$ cat config.mk
export PLATFORM = asap7
export DESIGN_NAME = interleave_addr_seq
export DESIGN_NICKNAME = d
export VERILOG_FILES = /design/src/rtl/interleave_addr_seq.sv
export SDC_FILE = /design/constraint.sdc
export NUM_CORES = 1
export LEC_CHECK = 0
export BUFFER_PORTS_ARGS = -buffer_cell BUFx2_ASAP7_75t_R
export CAP_MARGIN = 20
export CORE_UTILIZATION = 50
export CORNER = WC
export DETAILED_ROUTE_END_ITERATION = 10
export PLACE_DENSITY = 0.73
export SETUP_SLACK_MARGIN = 50.0
export SLEW_MARGIN = 15
export SYNTH_ARGS = -nofsm -noshare
export SYNTH_HDL_FRONTEND = slang
export SYNTH_SLANG_ARGS = --single-unit
$ cat constraint.sdc
# times in ps, capacitances in fF
create_clock -name clk -period 590 [get_ports clk]
set_input_delay 88.5 -clock clk [delete_from_list [all_inputs] [get_ports clk]]
set_output_delay 88.5 -clock clk [all_outputs]
set_load 10 [all_outputs]
$ cat src/rtl/interleave_addr_seq.sv
// QPP interleaver address sequencer: emits (i, pi(i)) pairs with a valid/ready handshake.
// Optional abort input enabled by defining ILV_SEQ_ABORT_EN.
module interleave_addr_seq #(
    parameter int F1 = 31,
    parameter int F2 = 64,
    parameter int AW = 12
) (
    input  logic          clk,
    input  logic          rst,
    input  logic          start,
    input  logic [AW-1:0] len_m1,
    input  logic          ready,
`ifdef ILV_SEQ_ABORT_EN
    input  logic          abort,
`endif
    output logic          valid,
    output logic [AW-1:0] addr_nat,
    output logic [AW-1:0] addr_int,
    output logic          last,
    output logic          busy,
    output logic          done
);

    // state  | meaning
    // S_IDLE | waiting for start
    // S_RUN  | presenting beats, advancing on valid && ready
    // S_DONE | one-cycle done pulse, then back to idle
    typedef enum logic [1:0] {S_IDLE, S_RUN, S_DONE} state_t;

    localparam logic [AW-1:0] C_G0 = AW'(F1 + F2);
    localparam logic [AW-1:0] C_DG = AW'(2 * F2);

    state_t        r_state;
    state_t        w_next;
    logic [AW-1:0] r_i;
    logic [AW-1:0] r_pi;
    logic [AW-1:0] r_g;
    logic [AW-1:0] r_len;
    logic          w_run;
    logic          w_abort;
    logic          w_accept;
    logic          w_is_last;

`ifdef ILV_SEQ_ABORT_EN
    assign w_abort = abort;
`else
    assign w_abort = 1'b0;
`endif

    assign w_run     = (r_state == S_RUN);
    assign w_is_last = (r_i == r_len);
    // abort takes priority, so a beat presented alongside abort is dropped
    assign w_accept  = w_run && ready && !w_abort;

    always_comb begin
        w_next = r_state;
        case (r_state)
            S_IDLE:  if (start) w_next = S_RUN;
            S_RUN: begin
                if (w_abort)
                    w_next = S_IDLE;
                else if (w_accept && w_is_last)
                    w_next = S_DONE;
            end
            S_DONE:  w_next = S_IDLE;
            default: w_next = S_IDLE;
        endcase
    end

    always_ff @(posedge clk or posedge rst) begin
        if (rst)
            r_state <= S_IDLE;
        else
            r_state <= w_next;
    end

    // pi(i+1) - pi(i) = F1 + F2*(2i+1), itself stepping by 2*F2 per beat
    always_ff @(posedge clk or posedge rst) begin
        if (rst) begin
            r_i   <= '0;
            r_pi  <= '0;
            r_g   <= '0;
            r_len <= '0;
        end else if (r_state == S_IDLE && start) begin
            r_i   <= '0;
            r_pi  <= '0;
            r_g   <= C_G0;
            r_len <= len_m1;
        end else if (w_accept) begin
            r_i   <= r_i + 1'b1;
            r_pi  <= r_pi + r_g;
            r_g   <= r_g + C_DG;
        end
    end

    assign valid    = w_run;
    assign busy     = w_run;
    assign done     = (r_state == S_DONE);
    assign addr_nat = w_run ? r_i  : '0;
    assign addr_int = w_run ? r_pi : '0;
    assign last     = w_run && w_is_last;

endmodule

==> results of run 1 <==
## kinds of logic (layout without fill, tap and decap cells)
kind of cell               count (synthesis)  in the layout  share of synthesized area
xor gates and xnor gates                  27             27                      0.112
other                                      1             44                    0.00113
adders and majority gates                  3              3                     0.0102
DFF                                       44             44                      0.431
AOI/OAI and AO/OA                         48             48                      0.133
and+or+nand+nor                          112            112                      0.261
buffers and inverters                     30             78                     0.0509
## per-stage QoR
step,cells,utilization,power (mW)
floorplan,308,-,0.287
global placement,404,0.592,0.310
detailed placement,404,0.592,0.312
CTS,419,0.609,0.348
global route,420,0.610,0.359
finish,420,0.610,0.347
## where the power goes
group / internal (mW) / total, mW / switching (mW)
clock network: 0.0131 / 0.0351 / 0.0219
logic: 0.0910 / 0.196 / 0.105
registers: 0.0886 / 0.116 / 0.0272
total: 0.193 / 0.347 / 0.154
## placed cells by master, fill, tap and decap left out, drive strengths merged
cell / count
INV: 14
OR2: 8
TIEHI: 44
OR4: 3
XNOR2: 14
AND4: 4
AND2: 13
XOR2: 13
OA21: 20
OAI22: 2
AND5: 4
OA211: 2
MAJ: 3
AOI211: 2
NAND2: 24
DFFASRHQN: 44
AO32: 1
BUF: 64
OR3: 15
NOR2: 24
AND3: 17
OAI21: 10
AO21: 11
## state kept, by name, summed over array words and instances (netlist names)
name,flops
r_i,12
r_pi,12
r_len,12
r_g,6
r_state,2
## layer usage
layer  track usage  routed length (microns)
M7               0                        0
M2           0.170                      243
M5          0.0185                       16
M6               0                        0
M3           0.156                      342
M4          0.0303                       77
## path summary, 6_finish.rpt
| kind | startpoint | endpoint | slack, ps | depth (start not counted) |
|---|---|---|---|---|
| max in group asynchronous | rst | r_i[6] | 390 | 3 |
| min | len_m1[5] | r_len[5] | 28 | 2 |
| max | r_i[3] | last | 32 | 6 |
| min reg2reg | r_pi[10] | r_pi[10] | 106 | 1 |
| max reg2reg | r_i[2] | r_i[10] | 89 | 6 |
| min in group asynchronous | rst | r_pi[2] | 52 | 2 |
## area by class of cell
class                           instances  area, sq um  area share
Clock buffer                            6        0.569      0.0123
Clock inverter                          1       0.0875     0.00190
Inverter                               13        0.598      0.0130
Multi-Input combinational cell        190         20.0       0.433
Sequential cell                        44         16.7       0.362
Tap cell                               64         1.87      0.0405
Tie cell                               44         1.92      0.0417
Timing Repair Buffer                   58         4.42      0.0958
## timing repair
| action | 4_1_cts | 5_1_grt |
|---|---|---|
| pin swaps | 1 | 0 |
| setup endpoints to repair | 3 | 4 |
| gates resized for setup | 4 | 0 |
| cloned | 0 | 0 |
| hold buffers | 0 | 0 |
| setup buffers | 8 | 1 |
## critical path, stage by stage (launching register included)
cell	delay [ps]
DFFASRHQNx1	108
XNOR2x2	52
AND4x1	45
AND5x1	54
AND5x1	58
AND2x2	36
BUFx6f	34
==> impl_metrics.csv, run 1 <==
group,metric,value,unit
run_status,status,"completed",
sta,timing.hold.ws,28.0,ps
power,max-vdd-ir-drop,2.08,mV
clocking,htreeDepth,2,
setup_path,end_kind,"output pin",
clocking,clkLatencyLatePin,82,ps
synthesis,ys_seq_area_frac,0.431,
run,maxCapViolCount,0,
global_routing,grtUsageTotal,0.0768,
synthesis,synth.cell_area,38.7,sq um
sta,tns,0,ps
layout,fillers,416,
clocking,cts.sinks,44,
route,dr.pass1.iters,3,
floorplanning,die_w,10.8,microns
sta,fin_crit_sh,0.946,
synthesis,synth_area_leader_cell,"DFFASRHQNx1",
floorplanning,rows,32,
min_path,hp-class,"input pin to flop",
global_routing,grt_pass1_wl,1.13,mm
synthesis,synth-async-reset-ratio,1.00,
layout,syn_to_final_growth,19.3,%
synthesis,yosysMostFrequentCell,"DFFASRHQNx1",
floorplanning,core,75.6,sq um
synthesis,ys_warn_count,1,
synthesis,ys_ff_latch,44,
clocking,cts.clk_slew.worst_paths,62,ps
placement,dp_hpwl,516,microns
layout,layout-drive-gt1-share,0.393,
route,detail_route.wl_per_cell,1.62,microns
sta,fin_skew,9.31,ps
placement,dp_slack,81.3,ps
route,via_count,2623,
global_routing,grt_remaining_overflow,0,
placement,io_buffers,43,
global_routing,grt_start_max_net_pins,37,
synthesis,synthTopCellsByArea,"DFFASRHQNx1 43%, NAND2x1 5.4%, NOR2x1 5.4%",
floorplanning,dieArea,117,sq um
setup_path,crit_arrival,469,ps
power,leakage,446,nW
global_routing,grt_pass1_vias,2519,
setup_path,crit_required,501,ps
placement,post_dp_cell_area,44.7,sq um
floorplanning,initial_core_util,0.512,
synthesis,avgSynthCellArea,0.146,sq um
synthesis,ys_types,28,
clocking,cts_made_buffers,5,
sta,finalSetupViolCount,0,
layout,final_area,46.1,sq um
route,drtIter0Drc,15,
route,drc,0,
sta,worst_pin_slew,247,ps
synthesis,synth_commonest_cells,"44 x DFFASRHQNx1, 24 x NAND2x1, 24 x NOR2x1, 20 x OA21x2, 16 x AND3x1",
sta,slew_headroom,0.230,
synthesis,synthCells,265,
setup_path,cp-start-kind,"flop",
setup_path,crit_type,"flop to output pin",
sta,grt_setup_unrepaired,"true",
clocking,root_buffer,"BUFx2",
route,final_antenna_net_count,0,
setup_path,critPathMaxFanout,2,
synthesis,synth_top_area_frac,0.431,
route,drt_wl_total,679,microns
clocking,cts_tree,"built",
sta,min_period,558,ps
route,vias_per_cell,6.25,
sta,setup_ws,32.1,ps
synthesis,synthFlopType,"DFFASRHQNx1",
floorplanning,die_y,10.8,microns
placement,gp_congestion,0.548,
layout,n_antenna_cell,0,
floorplanning,ios,44,
sta,hold_viol,0,
sta,fmax,1790,MHz
clocking,cts_buffer_depth,2,
sta,drv_slew,0,
power,power.density,7520,nW/um^2
layout,num-nets-final,372,
No activity file was read; power rests on OpenSTA's default activity.
==> inputs of run 2 (changes only) <==
Settings changed: ABC_AREA from default to 1, CORE_MARGIN from default to 1, PLACE_DENSITY 0.73 to 0.72.
==> run 2 against run 1 <==
Net effect:
- sequential power is 28% higher
- register-to-register slack improved by 35 ps
- worst setup slack gained 33 ps
- routed wire length grew 18%
- total power is 55% higher
- non-clock buffer count up 4
- critical endpoint unchanged
- largest power group unchanged
- highest routed layer unchanged
==> impl_metrics.csv, run 2 <==
group,metric,value,unit
run_status,status,"completed",
layout,layout-drive-gt1-share,0.285,
synthesis,yosysMostFrequentCell,"DFFASRHQNx1",
layout,syn_to_final_growth,18.8,%
synthesis,synthCells,320,
power,leakage,486,nW
route,detail_route.wl_per_cell,1.65,microns
clocking,cts.sinks,44,
route,drt_wl_total,799,microns
synthesis,synth_top_area_frac,0.385,
sta,slew_headroom,0.292,
synthesis,synthTopCellsByArea,"DFFASRHQNx1 38%, AND3x1 7.7%, NOR2x1 6.9%",
route,m2Wirelength,290,microns
floorplanning,dieArea,128,sq um
power,fin_total_pwr,539,uW
route,dr.pass1.iters,2,
route,drc,0,
clocking,cts_buffer_depth,2,
synthesis,yosys.area_share.xor_xnor,0.0851,
route,vias_per_cell,6.19,
setup_path,crit_required,501,ps
global_routing,grt_pass1_vias,2816,
layout,final-instance-count-excl-fill,485,
placement,dp_hpwl,601,microns
setup_path,end_kind,"output pin",
layout,final_cell_mix,"63 x BUFx2, 44 x DFFASRHQNx1, 44 x TIEHIx1",
setup_path,path_cells,"XNOR2x2 > AND3x1 > NAND3x1 > NOR2x1 > AND2x2 > BUFx3",
setup_path,critPathMaxFanout,4,
sta,fin_skew,9.72,ps
run,maxCapViolCount,0,
power,max-vdd-ir-drop,3.03,mV
setup_path,crit_slowest_cell,"DFFASRHQNx1",
power,sw_frac_of_total,0.484,
synthesis,ys_seq_area_frac,0.385,
synthesis,yosys.area_share.simple,0.282,
synthesis,synth_compound_gate_area_share,0.168,
sta,grt_setup_unrepaired,"false",
synthesis,yosys.area_share.adder,0.00303,
route,final_antenna_net_count,0,
power,combPwrFrac,0.654,
layout,top_regs,"r_i (12), r_len (12), r_pi (12)",
synthesis,synth.cell_area,43.3,sq um
power,pwr-share-clk,0.071,
floorplanning,core,84.8,sq um
placement,dp.cells,464,
route,wl_m4,72,microns
power,power.density,10500,nW/um^2
route,drtIter0Drc,42,
sta,drv_slew,0,
power,p_seq_frac,0.275,
synthesis,avgSynthCellArea,0.135,sq um
sta,finalSetupViolCount,0,
sta,hold_viol,0,
placement,gp_congestion,0.529,
clocking,cts_made_buffers,5,
clocking,clkLatencyLatePin,83,ps
sta,fmax,1910,MHz
route,via_count,3001,
synthesis,ys_warn_count,1,
synthesis,synth-async-reset-ratio,1.00,
synthesis,ys_ff_latch,44,
power,p_int,278,uW
sta,fin_crit_sh,0.889,
setup_path,cp-start-kind,"flop",
power,p_sw,261,uW
clocking,cts_tree,"built",
synthesis,synthFlopType,"DFFASRHQNx1",
global_routing,grt_pass1_wl,1.30,mm
global_routing,grtUsageTotal,0.0809,
synthesis,synth_area_leader_cell,"DFFASRHQNx1",
setup_path,crit_arrival,436,ps
layout,n_antenna_cell,0,
sta,min_period,525,ps
global_routing,grt_start_max_net_pins,38,
sta,worst_pin_slew,227,ps
floorplanning,ios,44,
floorplanning,rows,34,
sta,tns,0,ps
setup_path,crit_type,"flop to output pin",
global_routing,grt_remaining_overflow,0,
layout,num-nets-final,432,
synthesis,ys_types,32,
clocking,cts.clk_slew.worst_paths,60,ps
placement,io_buffers,43,
min_path,hp-class,"input pin to flop",
clocking,htreeDepth,2,
layout,fillers,501,
clocking,root_buffer,"BUFx2",
floorplanning,die_w,11.3,microns
setup_path,slowest_delay,117,ps
floorplanning,initial_core_util,0.511,
synthesis,synth_commonest_cells,"44 x DFFASRHQNx1, 38 x AND3x1, 37 x INVx1, 34 x NOR2x1, 25 x NAND2x1",
synthesis,synth_comb_area_leader,"simple AND/OR/NAND/NOR gates",
route,wl_m3,414,microns
floorplanning,die_y,11.3,microns
layout,final_common_cell,"BUFx2",
## run 2: cell types whose count changed after synthesis, moves of 4 or more
cell / change
NOR2x1: +10
AO21x1: +13
OAI21x1: +6
OA21x2: -16
OR2x2: -8
OR3x1: -7
AND3x1: +22
AND4x1: -4
AOI21x1: +17
AND2x2: -7
INVx1: +24
## run 2: worst max-delay path: cells and delay by family, from the launching register on
family | cells | cell delay, ps
DFF | 1 | 117
buffers and inverters | 1 | 44
xor gates and xnor gates | 1 | 65
and+or+nand+nor | 4 | 127
## run 2: cell type report
type,count,area [sq um],area share
tie cells,44,1.92,0.0374
inverters,41,1.91,0.0371
clock buffers,7,0.714,0.0139
multi-input cells,218,23.3,0.453
flip-flops and latches,44,16.7,0.324
well taps,68,1.98,0.0385
repair buffers,62,4.90,0.0951
clock inverters,1,0.0729,0.00142
## run 2: power groups by stage
stage / combinational, mW / clock [mW] / sequential (mW)
4_1_cts: 0.350 / 0.0387 / 0.149
3_5_place_dp: 0.345 / 0 / 0.153
3_3_place_gp: 0.342 / 0 / 0.152
6_report: 0.353 / 0.0384 / 0.148
2_1_floorplan: 0.310 / 0 / 0.144
5_1_grt: 0.369 / 0.0406 / 0.152
## run 2: path summary, 6_finish.rpt
| kind | from | slack [ps] | depth (start not counted) | endpoint |
|---|---|---|---|---|
| worst min-delay path | len_m1[8] | 25 | 2 | r_len[8] |
| min in group asynchronous | rst | 29 | 3 | r_len[3] |
| worst max-delay path | r_i[5] | 65 | 6 | last |
| max in group asynchronous | rst | 428 | 5 | r_g[4] |
| worst min register to register | r_i[0] | 109 | 1 | r_i[0] |
| worst max register to register | r_state[0] | 124 | 6 | r_pi[3] |
## run 2: cell families after synthesis
family	count (synthesis)
xor+xnor	23
simple gates	127
flops	44
compound gates	67
fa+ha+maj	1
other cells	1
buf+inv	57
## run 2: metrics by stage
| step | hold WS, ps | worst slack (ps) | utilization | instance area (sq um) |
|---|---|---|---|---|
| 2_1_floorplan | 97.4 | 149 | - | 45.2 |
| 3_3_place_gp | 107 | 86.7 | 0.583 | 49.4 |
| 3_5_place_dp | 107 | 78.1 | 0.583 | 49.4 |
| 4_1_cts | 23.7 | 52.3 | 0.598 | 50.7 |
| 5_1_grt | 18.6 | 50.4 | 0.607 | 51.5 |
| 6_report | 25.2 | 65.3 | 0.607 | 51.5 |
## run 2: timing repair
item | in CTS | in global routing
setup buffers | 6 | 4
hold endpoints to repair | 0 | 4
gates resized for setup | 0 | 1
endpoints found under the setup margin | 15 | 1
hold buffers | 0 | 1
pin swaps | 0 | 0
## run 2: metal layers
metal | track usage | part of all wire
M2 | 0.173 | 0.36
M3 | 0.173 | 0.52
M4 | 0.0270 | 0.090
M5 | 0.0220 | 0.028
M6 | 0 | 0
M7 | 0 | 0
